[src/rtl/ext_mem_arbiter.sv]
// Two-port arbiter sharing one external DRAM port between icache refill (p0) and dcache refill/write-back (p1).
// Latches the winning request, holds it until mem_ack_i, returns read data, and flags a DRAM that never answers.
module ext_mem_arbiter #(
    parameter int unsigned ADDR_W     = 32,
    parameter int unsigned DATA_W     = 256,
    parameter int unsigned TIMEOUT    = 64,
    parameter int unsigned FIXED_PRIO = 0
) (
    input  logic              clk_i,
    input  logic              rst_i,
    input  logic              p0_enable_i,
    input  logic              p0_write_i,
    input  logic [ADDR_W-1:0] p0_addr_i,
    input  logic [DATA_W-1:0] p0_data_i,
    output logic              p0_ack_o,
    output logic [DATA_W-1:0] p0_data_o,
    input  logic              p1_enable_i,
    input  logic              p1_write_i,
    input  logic [ADDR_W-1:0] p1_addr_i,
    input  logic [DATA_W-1:0] p1_data_i,
    output logic              p1_ack_o,
    output logic [DATA_W-1:0] p1_data_o,
    output logic              mem_enable_o,
    output logic              mem_write_o,
    output logic [ADDR_W-1:0] mem_addr_o,
    output logic [DATA_W-1:0] mem_data_o,
    input  logic              mem_ack_i,
    input  logic [DATA_W-1:0] mem_data_i,
    output logic [1:0]        gnt_o,
    output logic              err_timeout_o
);
    localparam int unsigned WDOG_W = $clog2(TIMEOUT + 1);

    typedef enum logic [1:0] {ST_IDLE, ST_BUSY, ST_RESP} state_e;

    typedef struct packed {
        logic              write;
        logic [ADDR_W-1:0] addr;
        logic [DATA_W-1:0] data;
    } req_t;

    state_e              state_q, state_d;
    logic                last_q, last_d;
    logic [1:0]          gnt_q, gnt_d;
    logic                mem_en_q, mem_en_d;
    req_t                req_q, req_d;
    logic [1:0]          ack_q, ack_d;
    logic [DATA_W-1:0]   rdata0_q, rdata0_d;
    logic [DATA_W-1:0]   rdata1_q, rdata1_d;
    logic [WDOG_W-1:0]   wdog_q, wdog_d;
    logic                err_q, err_d;
    logic [WDOG_W-1:0]   wdog_inc;
    logic                pick_p1;

    // On a tie port 1 wins if fixed priority, or if port 0 was granted last.
    assign pick_p1  = p1_enable_i && (!p0_enable_i || (FIXED_PRIO != 0) || !last_q);
    assign wdog_inc = wdog_q + WDOG_W'(1);

    always_ff @(posedge clk_i or negedge rst_i) begin
        if (!rst_i) begin
            state_q  <= ST_IDLE;
            last_q   <= 1'b1;
            gnt_q    <= '0;
            mem_en_q <= 1'b0;
            req_q    <= '0;
            ack_q    <= '0;
            rdata0_q <= '0;
            rdata1_q <= '0;
            wdog_q   <= '0;
            err_q    <= 1'b0;
        end else begin
            state_q  <= state_d;
            last_q   <= last_d;
            gnt_q    <= gnt_d;
            mem_en_q <= mem_en_d;
            req_q    <= req_d;
            ack_q    <= ack_d;
            rdata0_q <= rdata0_d;
            rdata1_q <= rdata1_d;
            wdog_q   <= wdog_d;
            err_q    <= err_d;
        end
    end

    always_comb begin
        state_d  = state_q;
        last_d   = last_q;
        gnt_d    = gnt_q;
        mem_en_d = mem_en_q;
        req_d    = req_q;
        ack_d    = ack_q;
        rdata0_d = rdata0_q;
        rdata1_d = rdata1_q;
        wdog_d   = wdog_q;
        err_d    = err_q;
        unique case (state_q)
            ST_IDLE: begin
                if (p0_enable_i || p1_enable_i) begin
                    state_d  = ST_BUSY;
                    last_d   = pick_p1;
                    gnt_d    = pick_p1 ? 2'b10 : 2'b01;
                    mem_en_d = 1'b1;
                    wdog_d   = '0;
                    if (pick_p1) begin
                        req_d.write = p1_write_i;
                        req_d.addr  = p1_addr_i;
                        req_d.data  = p1_data_i;
                    end else begin
                        req_d.write = p0_write_i;
                        req_d.addr  = p0_addr_i;
                        req_d.data  = p0_data_i;
                    end
                end
            end
            ST_BUSY: begin
                if (mem_ack_i) begin
                    state_d     = ST_RESP;
                    mem_en_d    = 1'b0;
                    req_d.write = 1'b0;
                    if (gnt_q[1]) begin
                        rdata1_d = mem_data_i;
                        ack_d    = 2'b10;
                    end else begin
                        rdata0_d = mem_data_i;
                        ack_d    = 2'b01;
                    end
                end else if (wdog_q != WDOG_W'(TIMEOUT)) begin
                    // Saturating count; the transaction keeps waiting after the flag sets.
                    wdog_d = wdog_inc;
                    if (wdog_inc == WDOG_W'(TIMEOUT)) begin
                        err_d = 1'b1;
                    end
                end
            end
            ST_RESP: begin
                state_d = ST_IDLE;
                ack_d   = '0;
                gnt_d   = '0;
            end
            default: state_d = ST_IDLE;
        endcase
    end

    assign p0_ack_o      = ack_q[0];
    assign p1_ack_o      = ack_q[1];
    assign p0_data_o     = rdata0_q;
    assign p1_data_o     = rdata1_q;
    assign mem_enable_o  = mem_en_q;
    assign mem_write_o   = req_q.write;
    assign mem_addr_o    = req_q.addr;
    assign mem_data_o    = req_q.data;
    assign gnt_o         = gnt_q;
    assign err_timeout_o = err_q;

endmodule

[config.mk]
export PLATFORM = asap7
export DESIGN_NAME = ext_mem_arbiter
export DESIGN_NICKNAME = d
export VERILOG_FILES = /design/src/rtl/ext_mem_arbiter.sv
export SDC_FILE = /design/constraint.sdc
export NUM_CORES = 1
export LEC_CHECK = 0
export BUFFER_PORTS_ARGS = -buffer_cell BUFx3_ASAP7_75t_R
export CAP_MARGIN = 10
export CORE_AREA = 0.5 0.5 55 55.2
export CORNER = WC
export DETAILED_ROUTE_END_ITERATION = 16
export DIE_AREA = 0 0 55.5 55.7
export HOLD_SLACK_MARGIN = 5.0
export PLACE_DENSITY_LB_ADDON = 0.3
export SETUP_SLACK_MARGIN = 40.0
export SYNTH_ARGS = -nofsm -noshare
export SYNTH_HDL_FRONTEND = slang
export SYNTH_SLANG_ARGS = --single-unit
[constraint.sdc]
# times in ps, capacitances in fF
create_clock -name clk_i -period 530 [get_ports clk_i]
set_input_delay 106 -clock clk_i [delete_from_list [all_inputs] [get_ports clk_i]]
set_output_delay 106 -clock clk_i [all_outputs]
set_load 0.5 [all_outputs]
======== Word-level counts from Yosys, hierarchy flattened ========
Index checks and enable logic that the tools add are counted.
Widths: inputs -> output; s select.
storage, ports and cells
  input bits .............................. 839
  bits in latches ......................... 0
  RAM bits ................................ 0
  memories kept ........................... 0
  output and inout bits ................... 807
  ROM bits ................................ 0
  bits in registers ....................... 817
operators by class
  shifts and indexed selects .............. 0
  $lt $le $gt $ge ......................... 0
  multipliers ............................. 0
  bitwise operators ....................... 2
  add/sub/neg operators ................... 1
  eq/ne operators ......................... 8
  muxes and demuxes ....................... 19
  reduce and logical (&&, ||, !) cells .... 18
  divide/modulo/power cells ............... 0
operators by type and width
  operator             number
  $mux 289             2
  $mux 7               3
  $pmux 7 s2           1
  $mux 2               6
  $pmux 2 s2           3
  $reduce_and 3->1     3
  $ne 2x2->1 const B   4
  $reduce_and 2->1     4
  $reduce_and 4->1     2
  $add 7x1->7 const B  1
  $eq 7x7->1 const B   1
  $ne 7x7->1 const B   1
  $reduce_bool 2->1    3
  $pmux 1 s2           2
  $eq 2x1->1 const B   1
  $eq 2x2->1 const B   1
  $logic_not 1->1      2
  $logic_not 2->1      1
  $logic_or 1x1->1     2
  $mux 1               2
  $not 1->1            2
  $logic_and 1x1->1    1

======== Depth between registers and ports, before layout ========
Gate-level depths: netlist of the first run.
  depth after elaboration ................. 6
  gate-level depth with buffers ........... 8
  gate-level depth less buffers ........... 4

======== Worst setup path before layout of the first run ========
No wires, ideal clock.
  kind .................................... input-to-reg
  from .................................... in mem_ack_i
  to ...................................... reg rdata0_q[175] (netlist: p0_data_o[175])
  setup slack ............................. 136.5 ps
  path buffers ............................ 4
  arrival time ............................ 358.7 ps
  stages on the path ...................... 6
  setup time .............................. 34.8 ps
  cell sequence ........................... BUFx2 -> AND4x1 -> BUFx3 -> BUFx2 -> BUFx2 -> AO21x1
between the ends
  word-level cells in the longest chain between the ends .. 1
RTL lines
  what                               line  source
  start: declaration                 27    input logic mem_ack_i,
  $reduce_and 3->1 (no source line)  --
  end signal: assignment             78    rdata0_q <= rdata0_d;
  end: declaration                   48    logic [DATA_W-1:0] rdata0_q, rdata0_d;
Every way passes these cells.
A chain may end at the register's enable or synchronous reset.

======== Final worst setup path of the first run ========
  from .................................... reg state_q[1]
  to ...................................... reg req_q (netlist bit mem_data_o[238])
between the ends
  word-level cells in the longest chain between the ends .. 2
RTL lines
  what                               line  source
  start: declaration                 42    state_e state_q, state_d;
  start signal: assignment           72    state_q <= state_d;
  $logic_not 2->1                    96    unique case (state_q)
  $reduce_and 2->1 (no source line)  --
  end signal: assignment             76    req_q <= req_d;
  end: declaration                   46    req_t req_q, req_d;
Every way passes these cells.

==> flow_metrics.py, run 1 <==
metrics = {
    "yosys": {
        "synth_ff_type": "DFFASRHQNx1",
        "avgSynthCellArea_um2": 0.1585,
        "yosys_register_bits": 817,
        "synth_area_um2": 510.0,
        "async_flop_share_pct": 100.0,
        "ys_seq_area_share_pct": 60.72,
        "ys_warn_count": 1,
        "synth.distinct_cells": 29,
        "synthCells": 3217,
    },
    "timing": {
        "maxSlewViolCount": 0,
        "rsz0062_at_grt": "true",
        "hold_viol_final": 0,
        "fin_crit_sh_pct": 91.75,
        "worstMarginPinSlew_ps": 237.0,
        "skew_ps": 15.64,
        "finalSetupTns_ps": 0,
        "slew_headroom_pct": 25.95,
        "period_minus_slack_ps": 486.3,
        "setup_violations": 0,
        "max_freq_ghz": 2.056,
        "setup_ws_ps": 43.73,
    },
    "power_and_ir_drop": {
        "p_leak_nw": 8020,
        "switching_share_pct": 32.72,
        "power_mw": 8.219,
        "vdd_drop_max_mv": 5.944,
        "power.density_nw_per_um2": 10310,
        "clockPowerShare_pct": 17.4,
        "p_int_mw": 5.522,
        "p_comb_share_pct": 47.5,
        "seqPwrFrac_pct": 35.1,
        "p_switching_mw": 2.689,
    },
    "placed_design": {
        "post-place-ws_ps": 48.44,
        "io_buffers": 1645,
        "place_area_um2": 700.4,
        "dp_hpwl_mm": 21.80,
        "dpl.cell_count": 6186,
        "gp_congestion": 0.6790,
    },
    "die": {
        "die_x_um": 55.50,
        "ioPinCount": 1646,
        "rows": 202,
        "die_area_um2": 3091,
        "die_y_um": 55.70,
        "design.core.area_um2": 2969,
        "initial_core_util_pct": 17.18,
    },
    "worst_setup_path": {
        "slowest_stage": "DFFASRHQNx1",
        "worst-path-buf-inv": 3,
        "startpoint_type": "flip-flop",
        "r2r_slack_ps": 44,
        "cp-end-kind": "flip-flop",
        "crit_end": "mem_data_o[238]$_DFFE_PN0P_",
        "cp.depth": 6,
        "cp_max_fo": 27,
        "required_ps": 632,
        "r2r-end": "mem_data_o[238]$_DFFE_PN0P_",
        "crit_type": "reg -> reg",
        "r2r-start": "state_q[1]$_DFFE_PN0P_",
        "worstPathCellList": "AND2x2 > AND3x1 > BUFx6f > BUFx4f > AO222x2 > BUFx2",
        "arrival_ps": 589,
        "reg2reg_depth": 6,
        "cp_slowest_stage_delay_ps": 122,
        "critPathTopFamily": "buffers and inverters",
        "crit_start": "state_q[1]$_DFFE_PN0P_",
    },
    "detailed_routing": {
        "ant_nets": 0,
        "drt_first_iter_violations": 1168,
        "via_per_inst": 6.756,
        "drc": 0,
        "drt-total-wl_mm": 26.06,
        "firstDrtPassIters": 4,
        "vias": 48650,
        "wl_per_cell_um": 3.618,
    },
    "layout": {
        "diodes": 0,
        "n_fill_cell": 13400,
        "drive_above_1_share_pct": 46.75,
        "fin_nets": 7395,
        "final_cell_area_um2": 797.0,
        "stdcell_count": 7202,
        "area_growth_pct": 56.28,
    },
    "job": {
        "drv_cap": 0,
    },
    "global_route": {
        "grt_overflow_total": 0,
        "grt_first_pass_wirelength_mm": 34.13,
        "grt_util_all_layers_pct": 9.702,
        "top_usage_layer": "M3",
        "grtUsagem3_pct": 19.01,
        "grt_pass1_vias": 43550,
        "use_m4_pct": 6.039,
        "m2_usage_pct": 18.16,
        "grt_max_degree": 69,
    },
    "status": {
        "status": "finished clean",
    },
    "cts": {
        "clockBufferDepth": 3,
        "clk_pin_slew_ps": 21,
        "worstSkewPairLatency_ps": 137,
        "cts_sinks": 817,
        "htreeDepth": 2,
        "cts_buffers": 51,
        "cts_tree": "done",
        "cts-root-buf": "BUFx16f",
    },
    "worst_hold_path": {
        "hold_class": "in -> async",
    },
}
-- stage by stage --
stage          util (%)  hold slack (ps)
6_report          26.85            24.67
5_1_grt           26.85            12.11
4_1_cts           26.79            5.012
3_5_place_dp      23.59            83.86
3_3_place_gp      23.59            82.23
2_1_floorplan         -            63.16
-- power groups by stage --
stage / combinational, mW / sequential, mW / clock (mW)
after floorplan: 1.94 / 2.84 / 0
after global placement: 3.70 / 2.90 / 0
after detailed placement: 3.71 / 2.90 / 0
after CTS: 3.96 / 2.88 / 1.45
after global routing: 4.14 / 2.92 / 1.49
final: 3.91 / 2.88 / 1.43
-- sequential cells by signal, summed over array words and instances, names as in the netlist --
signal and cells:
mem_data_o 256, p0_data_o 256, p1_data_o 256, mem_addr_o 32, wdog_q 7, ack_q 2, gnt_o 2, state_q 2
err_timeout_o 1, last_q 1, mem_enable_o 1, mem_write_o 1
-- cell usage in the layout (no fill, tap or decap), drive strengths merged --
cell,synthesis,layout
XOR2,1,1
INV,816,827
AO221,1,1
CKINVDC,0,2
OR4,1,1
AO21,516,516
AO222,288,288
BUF,215,2763
OR2,2,2
AND5,1,1
AND4,5,5
AND2,3,3
OR3,8,8
NOR2,513,513
OAI22,2,2
AOI21,2,2
NOR3,2,2
OR5,3,3
AND3,8,8
OA211,4,4
NAND2,4,4
TIEHI,1,817
OA21,2,2
OAI21,2,2
DFFASRHQN,817,817
-- repair_timing --
item	in CTS	in global routing
endpoints found under the setup margin	69	387
resized for setup	4	29
hold buffers	914	2
pin swaps	0	3
setup buffers	0	9
hold endpoints to repair	857	2
-- Yosys cell counts, types with 2 or more instances --
cell type / number / share of area [%]
OR3x1: 8 / 0.14
OA21x2: 2 / 0.040
NOR2x1: 513 / 8.8
BUFx6f: 26 / 0.74
AND4x1: 5 / 0.10
OA211x2: 4 / 0.091
INVx1: 814 / 7.0
DFFASRHQNx1: 817 / 61
BUFx3: 40 / 0.69
OAI21x1: 2 / 0.046
OAI22x1: 2 / 0.057
BUFx4f: 11 / 0.25
AOI21x1: 2 / 0.046
AO21x1: 516 / 8.9
AND2x2: 3 / 0.051
NOR3x1: 2 / 0.063
NAND2x1: 4 / 0.069
AO222x2: 288 / 9.9
OR5x1: 3 / 0.069
INVx2: 2 / 0.023
OR2x2: 2 / 0.034
AND3x1: 8 / 0.14
BUFx2: 137 / 2.0
-- worst min-delay path by stage --
stage / cells after the start / startpoint / endpoint
6_report: 3 / rst_i / p1_data_o[144]$_DFFE_PN0P_
5_1_grt: 3 / mem_data_i[36] / p0_data_o[36]$_DFFE_PN0P_
4_1_cts: 3 / mem_data_i[231] / p1_data_o[231]$_DFFE_PN0P_
3_5_place_dp: 1 / ack_q[0]$_DFFE_PN0P_ / ack_q[0]$_DFFE_PN0P_
3_3_place_gp: 1 / ack_q[0]$_DFFE_PN0P_ / ack_q[0]$_DFFE_PN0P_
2_1_floorplan: 0 / rst_i / last_q$_DFFE_PN1P_
-- final cells by class --
type / count / area [µm²] / share of cell area [%]
Multi-Input combinational cell: 1368 / 145.9 / 18.31
Clock buffer: 78 / 26.29 / 3.298
Tie cell: 817 / 35.74 / 4.484
Timing Repair Buffer: 2685 / 224.1 / 28.12
Inverter: 816 / 35.72 / 4.482
Tap cell: 608 / 17.73 / 2.224
Clock inverter: 13 / 1.793 / 0.2250
Sequential cell: 817 / 309.7 / 38.86
-- cell families (layout without fill, tap and decap cells) --
family,Yosys count,count (layout),share of synthesized area (%)
AO/OA/AOI/OAI,817,817,19.04
XOR/XNOR,1,1,0.03145
buffers and inverters,1031,3592,10.69
flip-flops,817,817,60.72
other,1,817,0.008576
AND/OR/NAND/NOR,550,550,9.502
-- tightest hold or removal path: cells and delay by family --
kind	cells	cell delay [ps]
buffers and inverters	3	89
-- per-layer routing --
metal | vias up | routed length (µm)
M7 | - | 0
M6 | 0 | 9
M5 | 10 | 2257
M4 | 1211 | 3942
M3 | 4250 | 11920
M2 | 26940 | 7930
M1 | 16250 | -
(Power assumes the default switching activity.)
==> inputs of run 2 (changes only) <==
==> constraint.sdc (replaced) <==
# times in ps, capacitances in fF
create_clock -name clk_i -period 530 [get_ports clk_i]
set_input_delay 79.5 -clock clk_i [delete_from_list [all_inputs] [get_ports clk_i]]
set_output_delay 79.5 -clock clk_i [all_outputs]
set_load 0.5 [all_outputs]
==> flow_metrics.py, run 2 (synthesis gave the netlist of run 1 again) <==
metrics = {
    "status": {
        "status": "finished clean",
    },
    "die": {
        "design.core.area_um2": 2969,
        "die_x_um": 55.50,
        "ioPinCount": 1646,
        "rows": 202,
        "initial_core_util_pct": 17.18,
        "die_y_um": 55.70,
        "die_area_um2": 3091,
    },
    "layout": {
        "area_growth_pct": 67.15,
        "drive_above_1_share_pct": 52.15,
        "fin_nets": 8132,
        "mostFrequentLayoutCell": "BUFx2",
        "stdcell_count": 7942,
        "n_fill_cell": 13480,
        "most-common-layout-cells": "BUFx2 (1702), BUFx3 (1674), DFFASRHQNx1 (817), TIEHIx1 (817), INVx1 (814)",
        "diodes": 0,
    },
    "placed_design": {
        "dpl.cell_count": 6188,
        "dp_hpwl_mm": 21.79,
        "io_buffers": 1645,
        "gp_congestion": 0.6775,
        "post-place-ws_ps": 52.84,
    },
    "global_route": {
        "grt_max_degree": 70,
        "grt_pass1_vias": 45070,
        "grt_first_pass_wirelength_mm": 34.81,
        "grt_overflow_total": 0,
        "grt_util_all_layers_pct": 9.850,
    },
    "worst_setup_path": {
        "required_ps": 649,
        "arrival_ps": 603,
        "cp_slowest_stage_delay_ps": 123,
        "cp_max_fo": 31,
        "worstPathCellList": "AND2x2 > OA211x2 > BUFx6f > BUFx5 > AO222x2",
        "critPathTopFamily": "compound AO/OA/AOI/OAI gates",
        "slowest_stage": "DFFASRHQNx1",
        "cp-end-kind": "flip-flop",
        "worst-path-buf-inv": 2,
        "r2r_slack_ps": 46,
        "startpoint_type": "flip-flop",
        "crit_type": "reg -> reg",
    },
    "timing": {
        "rsz0062_at_grt": "true",
        "fin_crit_sh_pct": 91.25,
        "max_freq_ghz": 2.068,
        "period_minus_slack_ps": 483.6,
        "setup_ws_ps": 46.35,
        "hold_viol_final": 0,
        "setup_violations": 0,
        "skew_ps": 22.18,
        "slew_headroom_pct": 23.92,
        "worstMarginPinSlew_ps": 243.4,
        "finalSetupTns_ps": 0,
        "maxSlewViolCount": 0,
    },
    "cts": {
        "cts_tree": "done",
        "cts_sinks": 817,
        "clockBufferDepth": 3,
        "htreeDepth": 2,
        "clk_pin_slew_ps": 24,
        "worstSkewPairLatency_ps": 144,
        "cts-root-buf": "BUFx16f",
        "cts_buffers": 52,
    },
    "detailed_routing": {
        "ant_nets": 0,
        "firstDrtPassIters": 5,
        "drt_first_iter_violations": 1508,
        "m3_length_mm": 12.12,
        "drt-total-wl_mm": 26.55,
        "routedLengthm2_mm": 7.933,
        "wl_m4_mm": 4.052,
        "drc": 0,
        "wl_per_cell_um": 3.343,
        "via_per_inst": 6.563,
        "vias": 52130,
    },
    "job": {
        "drv_cap": 0,
    },
    "power_and_ir_drop": {
        "p_leak_nw": 8768,
        "power.density_nw_per_um2": 9703,
        "vdd_drop_max_mv": 5.752,
    },
    "worst_hold_path": {
        "hold_class": "in -> reg",
    },
}
## run 2: cell types whose count changed in the layout (fill, tap and decap cells not counted), sizes merged
cell / change
BUF: +741
INV: -1
## run 2: final timing paths
check | start | end | depth (start not counted)
worst max-delay path | state_q[1]$_DFFE_PN0P_ | mem_data_o[10]$_DFFE_PN0P_ | 5
worst min-delay path | p0_data_i[105] | mem_data_o[105]$_DFFE_PN0P_ | 3
worst max register to register | state_q[1]$_DFFE_PN0P_ | mem_data_o[10]$_DFFE_PN0P_ | 5
worst min register to register | ack_q[0]$_DFFE_PN0P_ | ack_q[0]$_DFFE_PN0P_ | 1
max in group asynchronous | rst_i | mem_data_o[99]$_DFFE_PN0P_ | 3
min in group asynchronous | rst_i | p1_data_o[201]$_DFFE_PN0P_ | 3
## run 2: area by class of cell
| cell class | instances | area, µm² | area share, % |
|---|---|---|---|
| Multi-Input combinational cell | 1368 | 146.0 | 17.13 |
| Timing Repair Buffer | 3421 | 278.5 | 32.67 |
| Sequential cell | 817 | 309.7 | 36.33 |
| Clock buffer | 83 | 27.35 | 3.208 |
| Clock inverter | 12 | 1.691 | 0.1984 |
| Inverter | 816 | 35.72 | 4.190 |
| Tie cell | 817 | 35.74 | 4.192 |
| Tap cell | 608 | 17.73 | 2.080 |
## run 2: report_power, final
group | internal (mW) | leakage [nW] | switching, mW
clock | 0.912 | 625 | 0.558
combinational | 2.18 | 6240 | 1.73
sequential | 2.46 | 1910 | 0.420
## run 2: worst register-to-register path: stages (launching register included)
cell,delay (ps)
DFFASRHQNx1,123
AND2x2,53
OA211x2,64
BUFx6f,40
BUFx5,79
AO222x2,99
## run 2: layer usage
layer	GRT usage (%)	part of all wire (%)	vias to the layer above
M7	0.2439	0.32	-
M6	0.1262	0.21	23
M5	4.921	8.7	57
M4	6.260	15	1291
M3	19.01	46	4703
M2	18.33	30	28330
M1	-	-	17720
## run 2: timing repair
item	in CTS	in global routing
endpoints found under the setup margin	426	286
pin swaps	2	7
hold buffers	1259	394
hold endpoints to repair	840	231
gates resized for setup	31	27
setup buffers	2	4
## run 2: stage by stage
step / hold slack, ps / utilization, % / total power, mW / instance area, µm²
after CTS: -41.27 / 27.70 / 8.283 / 822.3
after detailed placement: 83.18 / 23.60 / 6.617 / 700.5
after global placement: 82.17 / 23.60 / 6.610 / 700.5
after floorplan: 36.66 / - / 4.785 / 545.7
after global routing: 0.9199 / 28.72 / 8.593 / 852.5
final: 14.20 / 28.72 / 8.272 / 852.5
==> inputs of run 3 (changes only) <==
--- a/config.mk
+++ b/config.mk
@@ -13,6 +13,7 @@
 export DIE_AREA = 0 0 55.5 55.7
 export HOLD_SLACK_MARGIN = 5.0
 export PLACE_DENSITY_LB_ADDON = 0.3
+export RECOVER_POWER = 100
 export SETUP_SLACK_MARGIN = 40.0
 export SYNTH_ARGS = -nofsm -noshare
 export SYNTH_HDL_FRONTEND = slang
==> flow_metrics.py, run 3 (synthesis gave the netlist of run 1 again) <==
metrics = {
    "worst_setup_path": {
        "cp_max_fo": 28,
        "slowest_stage": "DFFASRHQNx1",
        "worstPathCellList": "INVx1 > OR3x1 > BUFx6f > BUFx3 > AO222x2 > BUFx2",
        "reg2reg_depth": 6,
        "r2r_slack_ps": 31,
        "crit_type": "reg -> reg",
        "required_ps": 637,
        "arrival_ps": 606,
        "startpoint_type": "flip-flop",
        "cp-end-kind": "flip-flop",
        "cp_slowest_stage_delay_ps": 119,
    },
    "cts": {
        "cts-root-buf": "BUFx16f",
        "worstSkewPairLatency_ps": 143,
        "cts_buffers": 52,
        "clockBufferDepth": 3,
        "clk_pin_slew_ps": 24,
        "htreeDepth": 2,
        "cts_tree": "done",
        "cts_sinks": 817,
    },
    "global_route": {
        "grt_util_all_layers_pct": 9.850,
        "top_usage_layer": "M3",
        "use_m4_pct": 6.260,
        "grt_max_degree": 70,
        "grt_overflow_total": 0,
        "grtUsagem3_pct": 19.01,
        "m2_usage_pct": 18.33,
        "grt_first_pass_wirelength_mm": 34.81,
        "grt_pass1_vias": 45070,
    },
    "power_and_ir_drop": {
        "p_leak_nw": 8295,
        "vdd_drop_max_mv": 5.337,
        "power.density_nw_per_um2": 9522,
        "power_mw": 7.994,
    },
    "detailed_routing": {
        "via_per_inst": 6.580,
        "drt-total-wl_mm": 26.59,
        "wl_per_cell_um": 3.348,
        "vias": 52260,
        "drt_first_iter_violations": 1501,
        "firstDrtPassIters": 5,
        "ant_nets": 0,
        "drc": 0,
    },
    "layout": {
        "drive_above_1_share_pct": 52.07,
        "fin_nets": 8132,
        "diodes": 0,
        "area_growth_pct": 64.60,
        "most-common-layout-cells": "BUFx2 (2532), BUFx3 (858), DFFASRHQNx1 (817), TIEHIx1 (817), INVx1 (816)",
        "fin_util_pct": 28.28,
        "mostFrequentLayoutCell": "BUFx2",
        "n_fill_cell": 13800,
    },
    "die": {
        "initial_core_util_pct": 17.18,
        "die_y_um": 55.70,
        "die_area_um2": 3091,
        "design.core.area_um2": 2969,
        "ioPinCount": 1646,
        "die_x_um": 55.50,
        "rows": 202,
    },
    "timing": {
        "max_freq_ghz": 2.004,
        "slew_headroom_pct": -59.19,
        "period_minus_slack_ps": 499.0,
        "setup_violations": 0,
        "skew_ps": 22.72,
        "finalSetupTns_ps": 0,
        "maxSlewViolCount": 387,
        "hold_viol_final": 0,
        "rsz0062_at_grt": "true",
        "worstMarginPinSlew_ps": 509.4,
        "fin_crit_sh_pct": 94.15,
    },
    "worst_hold_path": {
        "worstHoldPathCells": 3,
        "hold_class": "in -> reg",
    },
    "placed_design": {
        "gp_congestion": 0.6775,
        "io_buffers": 1645,
        "dp_hpwl_mm": 21.79,
    },
    "status": {
        "status": "complete, but fails checks",
        "violations": "max-slew violations",
    },
    "job": {
        "drv_cap": 0,
    },
}
-- run 3: changes by cell type in the layout (fill, tap and decap cells not counted) --
cell,before,now
INVx2,2,0
BUFx12,1,0
BUFx4f,5,3
INVx1,814,816
BUFx6f,26,22
NOR2x1,508,512
BUFx3,1674,858
NOR2x2,5,1
BUFx2,1702,2532
BUFx5,10,3
-- run 3: worst paths after layout --
kind                                             start                          end
worst max-delay path            state_q[1]$_DFFE_PN0P_  mem_data_o[209]$_DFFE_PN0P_
worst min-delay path                    p0_data_i[105]  mem_data_o[105]$_DFFE_PN0P_
worst max register to register  state_q[1]$_DFFE_PN0P_  mem_data_o[209]$_DFFE_PN0P_
worst min register to register    ack_q[0]$_DFFE_PN0P_         ack_q[0]$_DFFE_PN0P_
max in group asynchronous                        rst_i           last_q$_DFFE_PN1P_
min in group asynchronous                        rst_i  mem_data_o[210]$_DFFE_PN0P_
-- run 3: per-layer routing --
layer | wire length (µm) | part of all wire, %
M7 | 145 | 0.55
M6 | 97 | 0.36
M5 | 2270 | 8.5
M4 | 4003 | 15
M3 | 12120 | 46
M2 | 7954 | 30
-- run 3: area by class of cell --
class / count / area (µm²) / share of cell area (%)
Tap cell: 608 / 17.73 / 2.112
Clock buffer: 83 / 27.35 / 3.258
Tie cell: 817 / 35.74 / 4.257
Sequential cell: 817 / 309.7 / 36.89
Clock inverter: 12 / 1.691 / 0.2015
Inverter: 816 / 35.69 / 4.251
Timing Repair Buffer: 3421 / 265.8 / 31.66
Multi-Input combinational cell: 1368 / 145.8 / 17.37
-- run 3: what timing repair did --
action | in CTS | in global routing
endpoints found under the setup margin | 426 | 286
hold buffers | 1259 | 394
endpoints found under the hold margin | 840 | 231
pin swaps | 2 | 7
setup buffers | 2 | 4
resized for setup | 31 | 27
-- run 3: worst max-delay path: cells and delay by family, from the launching register on --
kind / cells / cell delay [ps]
DFF: 1 / 119
and+or+nand+nor: 1 / 52
buffers and inverters: 4 / 217
AOI/OAI and AO/OA: 1 / 57
-- run 3: metrics by stage --
stage	cells	instance area, µm²	setup WS [ps]	hold slack (ps)
after detailed placement	6188	700.5	52.84	83.18
after global placement	6188	700.5	50.21	82.17
after CTS	7544	822.3	34.15	-41.27
after floorplan	4033	545.7	136.9	36.66
final	7942	839.5	30.99	15.86
after global routing	7942	839.5	19.83	0.9199
-- run 3: report_power, final --
group | internal (mW) | leakage, nW | switching, mW
Sequential | 2.46 | 1910 | 0.419
Combinational | 1.92 | 5760 | 1.71
Clock | 0.912 | 625 | 0.558
